$ cat config.mk
export PLATFORM = asap7
export DESIGN_NAME = bitpipe_sched
export DESIGN_NICKNAME = d
export VERILOG_FILES = /design/src/rtl/bitpipe_sched.sv
export SDC_FILE = /design/constraint.sdc
export NUM_CORES = 1
export LEC_CHECK = 0
export ABC_AREA = 0
export BUFFER_PORTS_ARGS = -buffer_cell BUFx2_ASAP7_75t_R
export CORE_MARGIN = 0.75
export CORE_UTILIZATION = 47
export CORNER = WC
export CTS_CLUSTER_SIZE = 25
export DETAILED_ROUTE_END_ITERATION = 8
export PLACE_DENSITY_LB_ADDON = 0.15
export REMOVE_ABC_BUFFERS = 1
export SYNTH_ARGS = -nofsm -noshare
export SYNTH_HDL_FRONTEND = slang
export SYNTH_SLANG_ARGS = --single-unit
$ cat constraint.sdc
# times in ps, capacitances in fF
create_clock -name i_clk -period 570 [get_ports i_clk]
set_input_delay 28.5 -clock i_clk [delete_from_list [all_inputs] [get_ports i_clk]]
set_output_delay 28.5 -clock i_clk [all_outputs]
set_load 10 [all_outputs]
$ cat src/rtl/bitpipe_sched.sv
// Round-robin scheduler sharing one bit-serial delay-line pipe between NREQ requesters.
// Optional parity bit per word when BITPIPE_SCHED_PARITY_EN is defined.
module bitpipe_sched #(
    parameter int NREQ = 4,
    parameter int WW   = 8,
    parameter int LN   = 8,
    parameter int IDW  = 2
) (
    input  logic               i_clk,
    input  logic               i_reset,
    input  logic [NREQ-1:0]    i_req,
    input  logic [NREQ*WW-1:0] i_data,
    output logic [NREQ-1:0]    o_grant,
    output logic               o_pipe_ce,
    output logic               o_pipe_in,
    input  logic               i_pipe_bit,
    output logic               o_valid,
    input  logic               i_ready,
    output logic [IDW-1:0]     o_id,
    output logic [WW-1:0]      o_data,
    output logic               o_perr
);

`ifdef BITPIPE_SCHED_PARITY_EN
    localparam int NB = WW + 1;
`else
    localparam int NB = WW;
`endif
    localparam int CW = $clog2(NB + LN + 1);
    localparam int SW = (NREQ > 1) ? $clog2(NREQ) : 1;
    localparam logic [CW-1:0] CNT_NB   = CW'(NB);
    localparam logic [CW-1:0] CNT_LN   = CW'(LN);
    localparam logic [CW-1:0] CNT_LAST = CW'(NB + LN - 1);

    typedef enum logic [1:0] {IDLE, BUSY, DONE} state_t;

    state_t          state_reg, state_next;
    logic [IDW-1:0]  last_reg, last_next;
    logic [IDW-1:0]  id_reg, id_next;
    logic [NB-1:0]   tx_reg, tx_next;
    logic [NB-1:0]   rx_reg, rx_next;
    logic [CW-1:0]   cnt_reg, cnt_next;
    logic            quiet_reg, quiet_next;

    logic [WW-1:0]   words [NREQ];
    logic [SW-1:0]   pick_sel;
    logic [SW-1:0]   rr_sel;
    logic            pick_found;
    logic            grant_en;
    logic [WW-1:0]   pick_word;

    genvar gi;
    generate
        for (gi = 0; gi < NREQ; gi++) begin : g_req
            assign words[gi]   = i_data[gi*WW +: WW];
            assign o_grant[gi] = grant_en && (pick_sel == SW'(gi));
        end
    endgenerate

    // Descending scan so the nearest requester after last_reg wins.
    always_comb begin
        pick_found = 1'b0;
        pick_sel   = '0;
        rr_sel     = '0;
        for (int i = NREQ; i >= 1; i--) begin
            rr_sel = SW'((int'(last_reg) + i) % NREQ);
            if (i_req[rr_sel]) begin
                pick_found = 1'b1;
                pick_sel   = rr_sel;
            end
        end
    end

    // One quiet IDLE cycle follows every accepted result before the next grant.
    assign grant_en  = (state_reg == IDLE) && !quiet_reg && pick_found && !i_reset;
    assign pick_word = words[pick_sel];

    always_comb begin
        state_next = state_reg;
        last_next  = last_reg;
        id_next    = id_reg;
        tx_next    = tx_reg;
        rx_next    = rx_reg;
        cnt_next   = cnt_reg;
        quiet_next = 1'b0;
        case (state_reg)
            IDLE: begin
                if (grant_en) begin
                    last_next  = IDW'(pick_sel);
                    id_next    = IDW'(pick_sel);
`ifdef BITPIPE_SCHED_PARITY_EN
                    tx_next    = {^pick_word, pick_word};
`else
                    tx_next    = pick_word;
`endif
                    cnt_next   = '0;
                    state_next = BUSY;
                end
            end
            BUSY: begin
                tx_next = tx_reg >> 1;
                if (cnt_reg >= CNT_LN) begin
                    rx_next = {i_pipe_bit, rx_reg[NB-1:1]};
                end
                if (cnt_reg == CNT_LAST) begin
                    state_next = DONE;
                end else begin
                    cnt_next = cnt_reg + 1'b1;
                end
            end
            DONE: begin
                if (i_ready) begin
                    state_next = IDLE;
                    quiet_next = 1'b1;
                end
            end
            default: state_next = IDLE;
        endcase
    end

    always_ff @(posedge i_clk) begin
        if (i_reset) begin
            state_reg <= IDLE;
            last_reg  <= IDW'(NREQ - 1);
            id_reg    <= '0;
            tx_reg    <= '0;
            rx_reg    <= '0;
            cnt_reg   <= '0;
            quiet_reg <= 1'b0;
        end else begin
            state_reg <= state_next;
            last_reg  <= last_next;
            id_reg    <= id_next;
            tx_reg    <= tx_next;
            rx_reg    <= rx_next;
            cnt_reg   <= cnt_next;
            quiet_reg <= quiet_next;
        end
    end

    assign o_pipe_ce = (state_reg == BUSY);
    assign o_pipe_in = (state_reg == BUSY) && (cnt_reg < CNT_NB) ? tx_reg[0] : 1'b0;
    assign o_valid   = (state_reg == DONE);
    assign o_id      = id_reg;
    assign o_data    = rx_reg[WW-1:0];
`ifdef BITPIPE_SCHED_PARITY_EN
    assign o_perr    = (state_reg == DONE) && (^rx_reg);
`else
    assign o_perr    = 1'b0;
`endif

endmodule
==> results.yml, run 1 <==
critical_path:
  crit_path_start_kind: "register"
  crit_path_max_fanout: 12
  cp_data_arrival_time_ps: 486
  crit_path_end_kind: "output pin"
  critPathMaxStageDelay_ps: 117
  crit_family: "compound AO/OA/AOI/OAI gates"
  cp_slowest_cell: "DFFHQNx1"
  critical_path_class: "reg -> out"
  critPathRequiredTime_ps: 542
  path_buf_inv: 1
  path_cells: "NAND2x1, OA211x2, OA21x2, AND3x1, BUFx2"
floorplan:
  start_util_pct: 48.0
  die_area_um2: 79.1
  io_pins: 58
  die_x_um: 8.90
  core_area_um2: 53.5
  die_h_um: 8.90
  row_count: 27
clocking:
  clock_path_buffers: 2
  worstSkewPairLatency_ps: 80
  cts-resized-gates: 0
  cts_sinks: 28
  clock-root-buffer: "BUFx2"
  cts_tree: "built"
  clk_pin_slew_ps: 77
  h-tree-depth: 1
  cts_inserted_buffers: 3
final_layout:
  area_growth_pct: 15.4
  final_core_util_pct: 55.4
  nets: 297
  diodes: 0
  multi_input_area_um2: 13.6
  drive_above_1_share_pct: 41.0
  fin_area_um2: 29.7
  seqCellArea_um2: 8.16
  fillerInstances: 323
yosys:
  yosys.area.top_type_share_pct: 31.8
  synthTopCellsByCount: "DFFHQNx1 (28), INVx1 (27), OA211x2 (25)"
  ys_top_cells_by_area: "DFFHQNx1 (32%), OA211x2 (11%), AO21x1 (6.1%), BUFx2 (6.0%), AND3x1 (5.8%)"
  yosysSeqAreaShare_pct: 31.8
  ys_ff_latch: 28
  netlist_instances: 218
  synthDistinctLibCells: 28
  netlist_area_um2: 25.7
  syn_area_per_cell_um2: 0.118
  ys.flop_type: "DFFHQNx1"
  async_flop_share_pct: 0
  synth_largest_area_cell: "DFFHQNx1"
  ys_warn_count: 1
  yosysMostFrequentCell: "DFFHQNx1"
sta:
  fin_skew_ps: 9.89
  maxSlewViolCount: 0
  setup-violations-final: 0
  fin_crit_ps: 515
  worst_pin_slew_ps: 184
  timing.fmax_mhz: 1940
  hold_violations: 0
  slew_headroom_pct: 42.6
  min_period_over_period_pct: 90.3
  rsz0062_at_grt: "no"
pwr:
  peakVddDrop_mv: 1.19
  leakagePower_nw: 340
  powerDensity_nw_per_um2: 4260
placement:
  placed_cell_area_um2: 28.9
  io_buffers: 56
  hpwl_um: 379
  gp_congestion: 0.526
detailed_routing:
  drcViolationCount: 0
  drt_iter0_drc: 50
  routed_wl_um: 519
  vias_per_cell: 6.76
  wl_m3_um: 251
  wl_per_cell_um: 1.67
  first_pass_iters: 4
  vias: 2096
  wl_m4_um: 41
  wl_m2_um: 193
  ant_nets: 0
outcome:
  outcome: "finished clean"
global_route:
  grt_max_degree: 20
  grtUsageTotal_pct: 7.91
  grt_pass1_vias: 1970
  grt-ovfl-total: 0
  grt_pass1_wl_um: 803
worst_hold_path:
  min_path_type: "in -> reg"
flow_run:
  cap_violations: 0
## per-stage QoR
stage	cells	power, W	TNS, ps	setup WS [ps]	hold WS [ps]
floorplan	186	0.0000970	-64.8	-8.26	19.8
global route	310	0.000131	0	33.8	3.62
CTS	308	0.000126	0	7.02	2.48
detailed placement	300	0.000108	0	102	59.7
global placement	300	0.000108	0	103	59.5
finish	310	0.000126	0	55.5	3.67
## kinds of logic (layout without fill, tap and decap cells)
logic type,Yosys count,count (layout),synth area share (%)
XOR/XNOR,1,1,0.624
AO/OA/AOI/OAI,66,66,29.8
AND/OR/NAND/NOR,63,63,22.4
other,1,1,0.170
flip-flops,28,28,31.8
buffers and inverters,59,97,15.2
## power breakdown
group	switching (W)	internal, W	total, W
combinational	0.0000287	0.0000240	0.0000530
clock	0.0000140	0.00000496	0.0000190
sequential	0.00000229	0.0000519	0.0000542
total	0.0000450	0.0000808	0.000126
## worst register-to-register path: cells and delay by family (launching register included)
family,cells,stage delay (ps)
AND/OR/NAND/NOR,1,25
flip-flops,1,116
AO/OA/AOI/OAI,5,234
buffers and inverters,1,70
## path summary, 6_finish.rpt
path,end,slack (ps),cells after the start,startpoint
min reg2reg,o_id[1]$_SDFFE_PP0P_,95,2,o_id[1]$_SDFFE_PP0P_
max reg2reg,tx_reg[2]$_SDFFE_PP0P_,104,7,last_reg[0]$_SDFFE_PP1P_
max,o_grant[0],55,5,last_reg[0]$_SDFFE_PP1P_
min,cnt_reg[0]$_SDFFE_PP0P_,4,4,i_reset
## cell type report
cell class,count,area share [%]
clock buffers,3,0.737
clock inverters,1,0.246
inverters,27,3.98
multi-input cells,130,45.8
flip-flops and latches,28,27.5
well taps,54,5.31
tie cells,1,0.147
repair buffers,66,16.2
## what timing repair did
| action | in CTS | in global routing |
|---|---|---|
| setup endpoints to repair | 0 | 2 |
| endpoints found under the hold margin | 5 | 0 |
| hold buffers | 4 | 0 |
| setup buffers | 0 | 2 |
## metal layers
| layer | vias to the layer above | track usage (%) | part of all wire, % |
|---|---|---|---|
| M3 | 123 | 15.8 | 48 |
| M2 | 1093 | 17.2 | 37 |
| M7 | - | 0 | 0 |
| M6 | 0 | 0 | 0 |
| M1 | 839 | - | - |
| M4 | 41 | 2.44 | 7.9 |
| M5 | 0 | 3.05 | 6.4 |
## cells in the final DEF (no fill, tap or decap), drive strengths merged
master and instances:
BUF 69, DFFHQN 28, INV 28, OA211 25, AO21 18, AND3 17
NAND2 13, OR3 12, AO221 8, AND4 8, NOR2 5, AOI21 4
OR4 3, OAI21 2, OA21 2, AND2 2, OR2 2, AOI22 2
AO32 2, AOI221 1, AND5 1, OA22 1, XOR2 1, AO211 1
TIELO 1
No activity file was read; power rests on OpenSTA's default activity.
==> inputs of run 2 (changes only) <==
--- a/config.mk
+++ b/config.mk
@@ -8,2 +8,3 @@
 export ABC_AREA = 0
+export ABC_CLOCK_PERIOD_IN_PS = 570
 export BUFFER_PORTS_ARGS = -buffer_cell BUFx2_ASAP7_75t_R
==> constraint.sdc (replaced) <==
# times in ps, capacitances in fF
create_clock -name i_clk -period 570 [get_ports i_clk]
set_input_delay 114 -clock i_clk [delete_from_list [all_inputs] [get_ports i_clk]]
set_output_delay 114 -clock i_clk [all_outputs]
set_load 10 [all_outputs]
==> run 2 against run 1 <==
First-iteration DRC count is 42% higher. Final cell count is 0.32% higher. Core utilization is 0.14 points higher. Critical path type unchanged. Highest routed layer unchanged.
==> results.yml, run 2 (synthesis gave the netlist of run 1 again) <==
outcome:
  outcome: "finished clean"
sta:
  slew_headroom_pct: 50.2
  fin_crit_ps: 554
  timing.fmax_mhz: 1810
  setup_ws_ps: 16.1
  setup-violations-final: 0
  setup_tns_ps: 0
  hold_violations: 0
  maxSlewViolCount: 0
  worst_pin_slew_ps: 159
  rsz0062_at_grt: "no"
  fin_skew_ps: 8.46
  min_period_over_period_pct: 97.2
  hold_slack_ps: 47.2
worst_hold_path:
  min_path_type: "in -> reg"
  min_from: "i_reset"
placement:
  dpl_worst_slack_ps: 66.0
  gp_congestion: 0.548
  io_buffers: 56
  placed_cell_area_um2: 29.3
  hpwl_um: 386
final_layout:
  fin_area_um2: 29.7
  drive_above_1_share_pct: 41.2
  diodes: 0
  final_cell_mix: "BUFx2 (70), DFFHQNx1 (28), INVx1 (27)"
  area_growth_pct: 15.7
  fillerInstances: 312
  nets: 298
  seqCellArea_um2: 8.16
  multi_input_area_um2: 13.6
  final_common_cell: "BUFx2"
floorplan:
  die_area_um2: 79.1
  die_h_um: 8.90
  core_area_um2: 53.5
  io_pins: 58
  row_count: 27
  die_x_um: 8.90
  start_util_pct: 48.0
detailed_routing:
  wl_m4_um: 44
  wl_per_cell_um: 1.69
  first_pass_iters: 4
  wl_m3_um: 246
  drcViolationCount: 0
  vias: 2113
  drt_iter0_drc: 71
  wl_m2_um: 196
  ant_nets: 0
  routed_wl_um: 525
  vias_per_cell: 6.79
clocking:
  clk_pin_slew_ps: 75
  cts-resized-gates: 0
  h-tree-depth: 1
  cts_tree: "built"
  cts_setup_buffers: 0
  clock_path_buffers: 2
  worstSkewPairLatency_ps: 78
  cts_inserted_buffers: 3
  hold_buffers: 0
  clock-root-buffer: "BUFx2"
  cts_sinks: 28
critical_path:
  r2r_start: "last_reg[1]$_SDFFE_PP1P_"
  critical_path_class: "reg -> out"
  crit_path_max_fanout: 9
  cp_data_arrival_time_ps: 440
  rrSetupSlack_ps: 108
  crit_path_end_kind: "output pin"
  crit_path_start_kind: "register"
  critPathRequiredTime_ps: 456
  crit_start: "last_reg[0]$_SDFFE_PP1P_"
global_route:
  grt-ovfl-total: 0
  grt_pass1_wl_um: 841
  grtUsageTotal_pct: 8.31
  grt_max_degree: 20
  grt_pass1_vias: 2061
flow_run:
  cap_violations: 0
pwr:
  powerDensity_nw_per_um2: 4280
  peakVddDrop_mv: 1.19
  leakagePower_nw: 343
  p_total_w: 0.000127
## run 2: cell types whose count changed in the layout (fill, tap and decap cells not counted), sizes merged
cell and delta:
BUF +1
## run 2: routing by layer
| metal | share of wire, % | global-route usage (%) |
|---|---|---|
| M7 | 0 | 0 |
| M4 | 8.4 | 2.17 |
| M6 | 0 | 0 |
| M2 | 37 | 18.0 |
| M5 | 7.2 | 3.88 |
| M3 | 47 | 16.4 |
## run 2: cell type report
type,count,share of cell area (%)
clock buffer,3,0.736
sequential,28,27.5
timing repair buffer,67,16.4
inverter,27,3.97
tap,54,5.30
clock inverter,1,0.245
multi-input combinational,130,45.7
tie,1,0.147
## run 2: critical path: stages (launching register included)
cell      delay (ps)
DFFHQNx1         112
NAND2x1           33
OA211x2           63
OA21x2            52
AND3x1            41
BUFx2             59
## run 2: report_power, final
part           switching, W  leakage (nW)  internal, W
clock network     0.0000139          3.89   0.00000496
registers        0.00000208          75.5    0.0000519
logic             0.0000294           263    0.0000247
## run 2: per-stage QoR
step | std cells | utilization [%]
finish | 311 | 55.5
global placement | 305 | 54.7
CTS | 309 | 55.3
detailed placement | 305 | 54.7
global route | 311 | 55.5
floorplan | 186 | -
## run 2: worst paths after layout
path                                  end  cells past startpoint
setup / recovery               o_grant[0]                      5
hold / removal    cnt_reg[0]$_SDFFE_PP0P_                      2
setup reg to reg   tx_reg[2]$_SDFFE_PP0P_                      6
hold reg to reg      o_id[1]$_SDFFE_PP0P_                      2
==> inputs of run 3 (changes only) <==
Settings changed: CORE_MARGIN 0.75 to 0.5.
==> run 3 against run 2 <==
Core utilization is 0.14 points lower. Routed wire length is 5.0% lower. Clock power hardly changed. Via count is 1.7% lower. Sequential share of layout area is 0.068 points higher. First-iteration DRC count is 4.2% higher. Total power is 0.38% lower. Sequential power hardly changed. Final cell count is 0.32% lower. Critical path depth stayed put. Count of clock-buffer cells in the layout stayed put. Design area is 0.25% lower. Largest cell class unchanged.
==> results.yml, run 3 (synthesis gave the netlist of run 1 again) <==
placement:
  io_buffers: 56
  gp_congestion: 0.514
  dpl_worst_slack_ps: 69.6
  hpwl_um: 372
  post-place-cells: 305
sta:
  min_period_over_period_pct: 97.8
  slew_headroom_pct: 51.1
  timing.fmax_mhz: 1790
  fin_skew_ps: 8.73
  worst_pin_slew_ps: 156
  setup-violations-final: 0
  hold_violations: 0
  rsz0062_at_grt: "no"
  setup_ws_ps: 12.4
  hold_slack_ps: 46.2
  maxSlewViolCount: 0
  fin_crit_ps: 558
pwr:
  peakVddDrop_mv: 1.31
  clkPwrFrac_pct: 14.8
  powerDensity_nw_per_um2: 4270
  seq_power_share_pct: 42.7
  p_int_w: 0.0000813
  swShare_pct: 35.6
  p_sw_w: 0.0000451
  combPwrFrac_pct: 42.5
  leakagePower_nw: 341
  p_total_w: 0.000127
final_layout:
  diodes: 0
  final_cell_mix: "BUFx2 (69), DFFHQNx1 (28), INVx1 (27)"
  area_growth_pct: 15.4
  nets: 297
  final_core_util_pct: 55.4
  stdcell_count: 310
  drive_above_1_share_pct: 41.0
  final_common_cell: "BUFx2"
critical_path:
  critPathRequiredTime_ps: 456
  cp_data_arrival_time_ps: 444
  rrSetupSlack_ps: 111
  r2r_cells: 7
  crit_path_end_kind: "output pin"
  crit_path_start_kind: "register"
  r2r-end: "tx_reg[2]$_SDFFE_PP0P_"
  critical_path_class: "reg -> out"
  r2r_start: "last_reg[0]$_SDFFE_PP1P_"
  crit_path_max_fanout: 9
global_route:
  use_m2_pct: 20.0
  grt_max_degree: 20
  grt_pass1_wl_um: 793
  m3_usage_pct: 18.4
  grtUsageTotal_pct: 8.82
  use_m4_pct: 2.11
  gr-max-usage-layer: "M2"
  grt-ovfl-total: 0
  grt_pass1_vias: 1895
floorplan:
  io_pins: 58
  start_util_pct: 48.0
  row_count: 27
  core_area_um2: 53.5
  die_h_um: 8.40
  die_area_um2: 70.5
  die_x_um: 8.40
worst_hold_path:
  min_from: "i_reset"
  min_path_cells: 2
  holdPathEnd: "cnt_reg[0]$_SDFFE_PP0P_"
  min_path_type: "in -> reg"
detailed_routing:
  drcViolationCount: 0
  routed_wl_um: 499
  vias_per_cell: 6.70
  vias: 2077
  first_pass_iters: 4
  ant_nets: 0
  wl_per_cell_um: 1.61
  drt_iter0_drc: 74
clocking:
  worstSkewPairLatency_ps: 78
  hold_buffers: 0
  h-tree-depth: 1
  cts_tree: "built"
  clk_pin_slew_ps: 75
  cts_sinks: 28
  clock-root-buffer: "BUFx2"
  cts_inserted_buffers: 3
  clock_path_buffers: 2
outcome:
  outcome: "finished clean"
flow_run:
  cap_violations: 0
## run 3: changes by cell type in the layout (fill, tap and decap cells not counted)
cell / before / now
BUFx2: 70 / 69
## run 3: layer usage
layer | up-vias | routed length, um
M4 | 42 | 43
M2 | 1057 | 191
M7 | - | 0
M3 | 139 | 244
M5 | 0 | 19
M1 | 839 | -
M6 | 0 | 0
## run 3: worst max-delay path: stages (launching register included)
cell      delay, ps
DFFHQNx1        115
NAND2x1          35
OA211x2          64
OA21x2           50
AND3x1           41
BUFx2            60
## run 3: cell type report
| cell class | count | area, um2 |
|---|---|---|
| Clock inverter | 1 | 0.0729 |
| Tap cell | 54 | 1.57 |
| Inverter | 27 | 1.18 |
| Fill cell | 338 | 23.9 |
| Timing Repair Buffer | 66 | 4.81 |
| Tie cell | 1 | 0.0437 |
| Multi-Input combinational cell | 130 | 13.6 |
| Sequential cell | 28 | 8.16 |
| Clock buffer | 3 | 0.219 |
## run 3: per-stage QoR
stage / instance area, um2 / setup TNS [ps]
after global routing: 29.7 / 0
after CTS: 29.6 / 0
after global placement: 29.3 / 0
final: 29.7 / 0
after floorplan: 23.0 / -103
after detailed placement: 29.3 / 0
## run 3: how the worst max path moves through the flow
stage	from	to	slack, ps	cells after the start
finish	last_reg[0]$_SDFFE_PP1P_	o_grant[2]	12	5
global route	last_reg[0]$_SDFFE_PP1P_	o_grant[2]	1	5
floorplan	state_reg[0]$_SDFFE_PP0P_	o_pipe_in	-39	4
detailed placement	i_req[1]	o_grant[1]	70	6
global placement	i_req[1]	o_grant[2]	73	6
CTS	last_reg[0]$_SDFFE_PP1P_	o_grant[2]	10	5
## run 3: repair_timing
action / in CTS / in global routing
setup buffers: 0 / 1
resized for setup: 0 / 0
setup endpoints to repair: 0 / 2
## run 3: power groups by stage
stage	logic, W	clock network (W)	registers (W)
finish	0.0000538	0.0000188	0.0000541
global route	0.0000561	0.0000203	0.0000543
CTS	0.0000534	0.0000195	0.0000541
detailed placement	0.0000532	0	0.0000560
global placement	0.0000532	0	0.0000560
floorplan	0.0000413	0	0.0000558
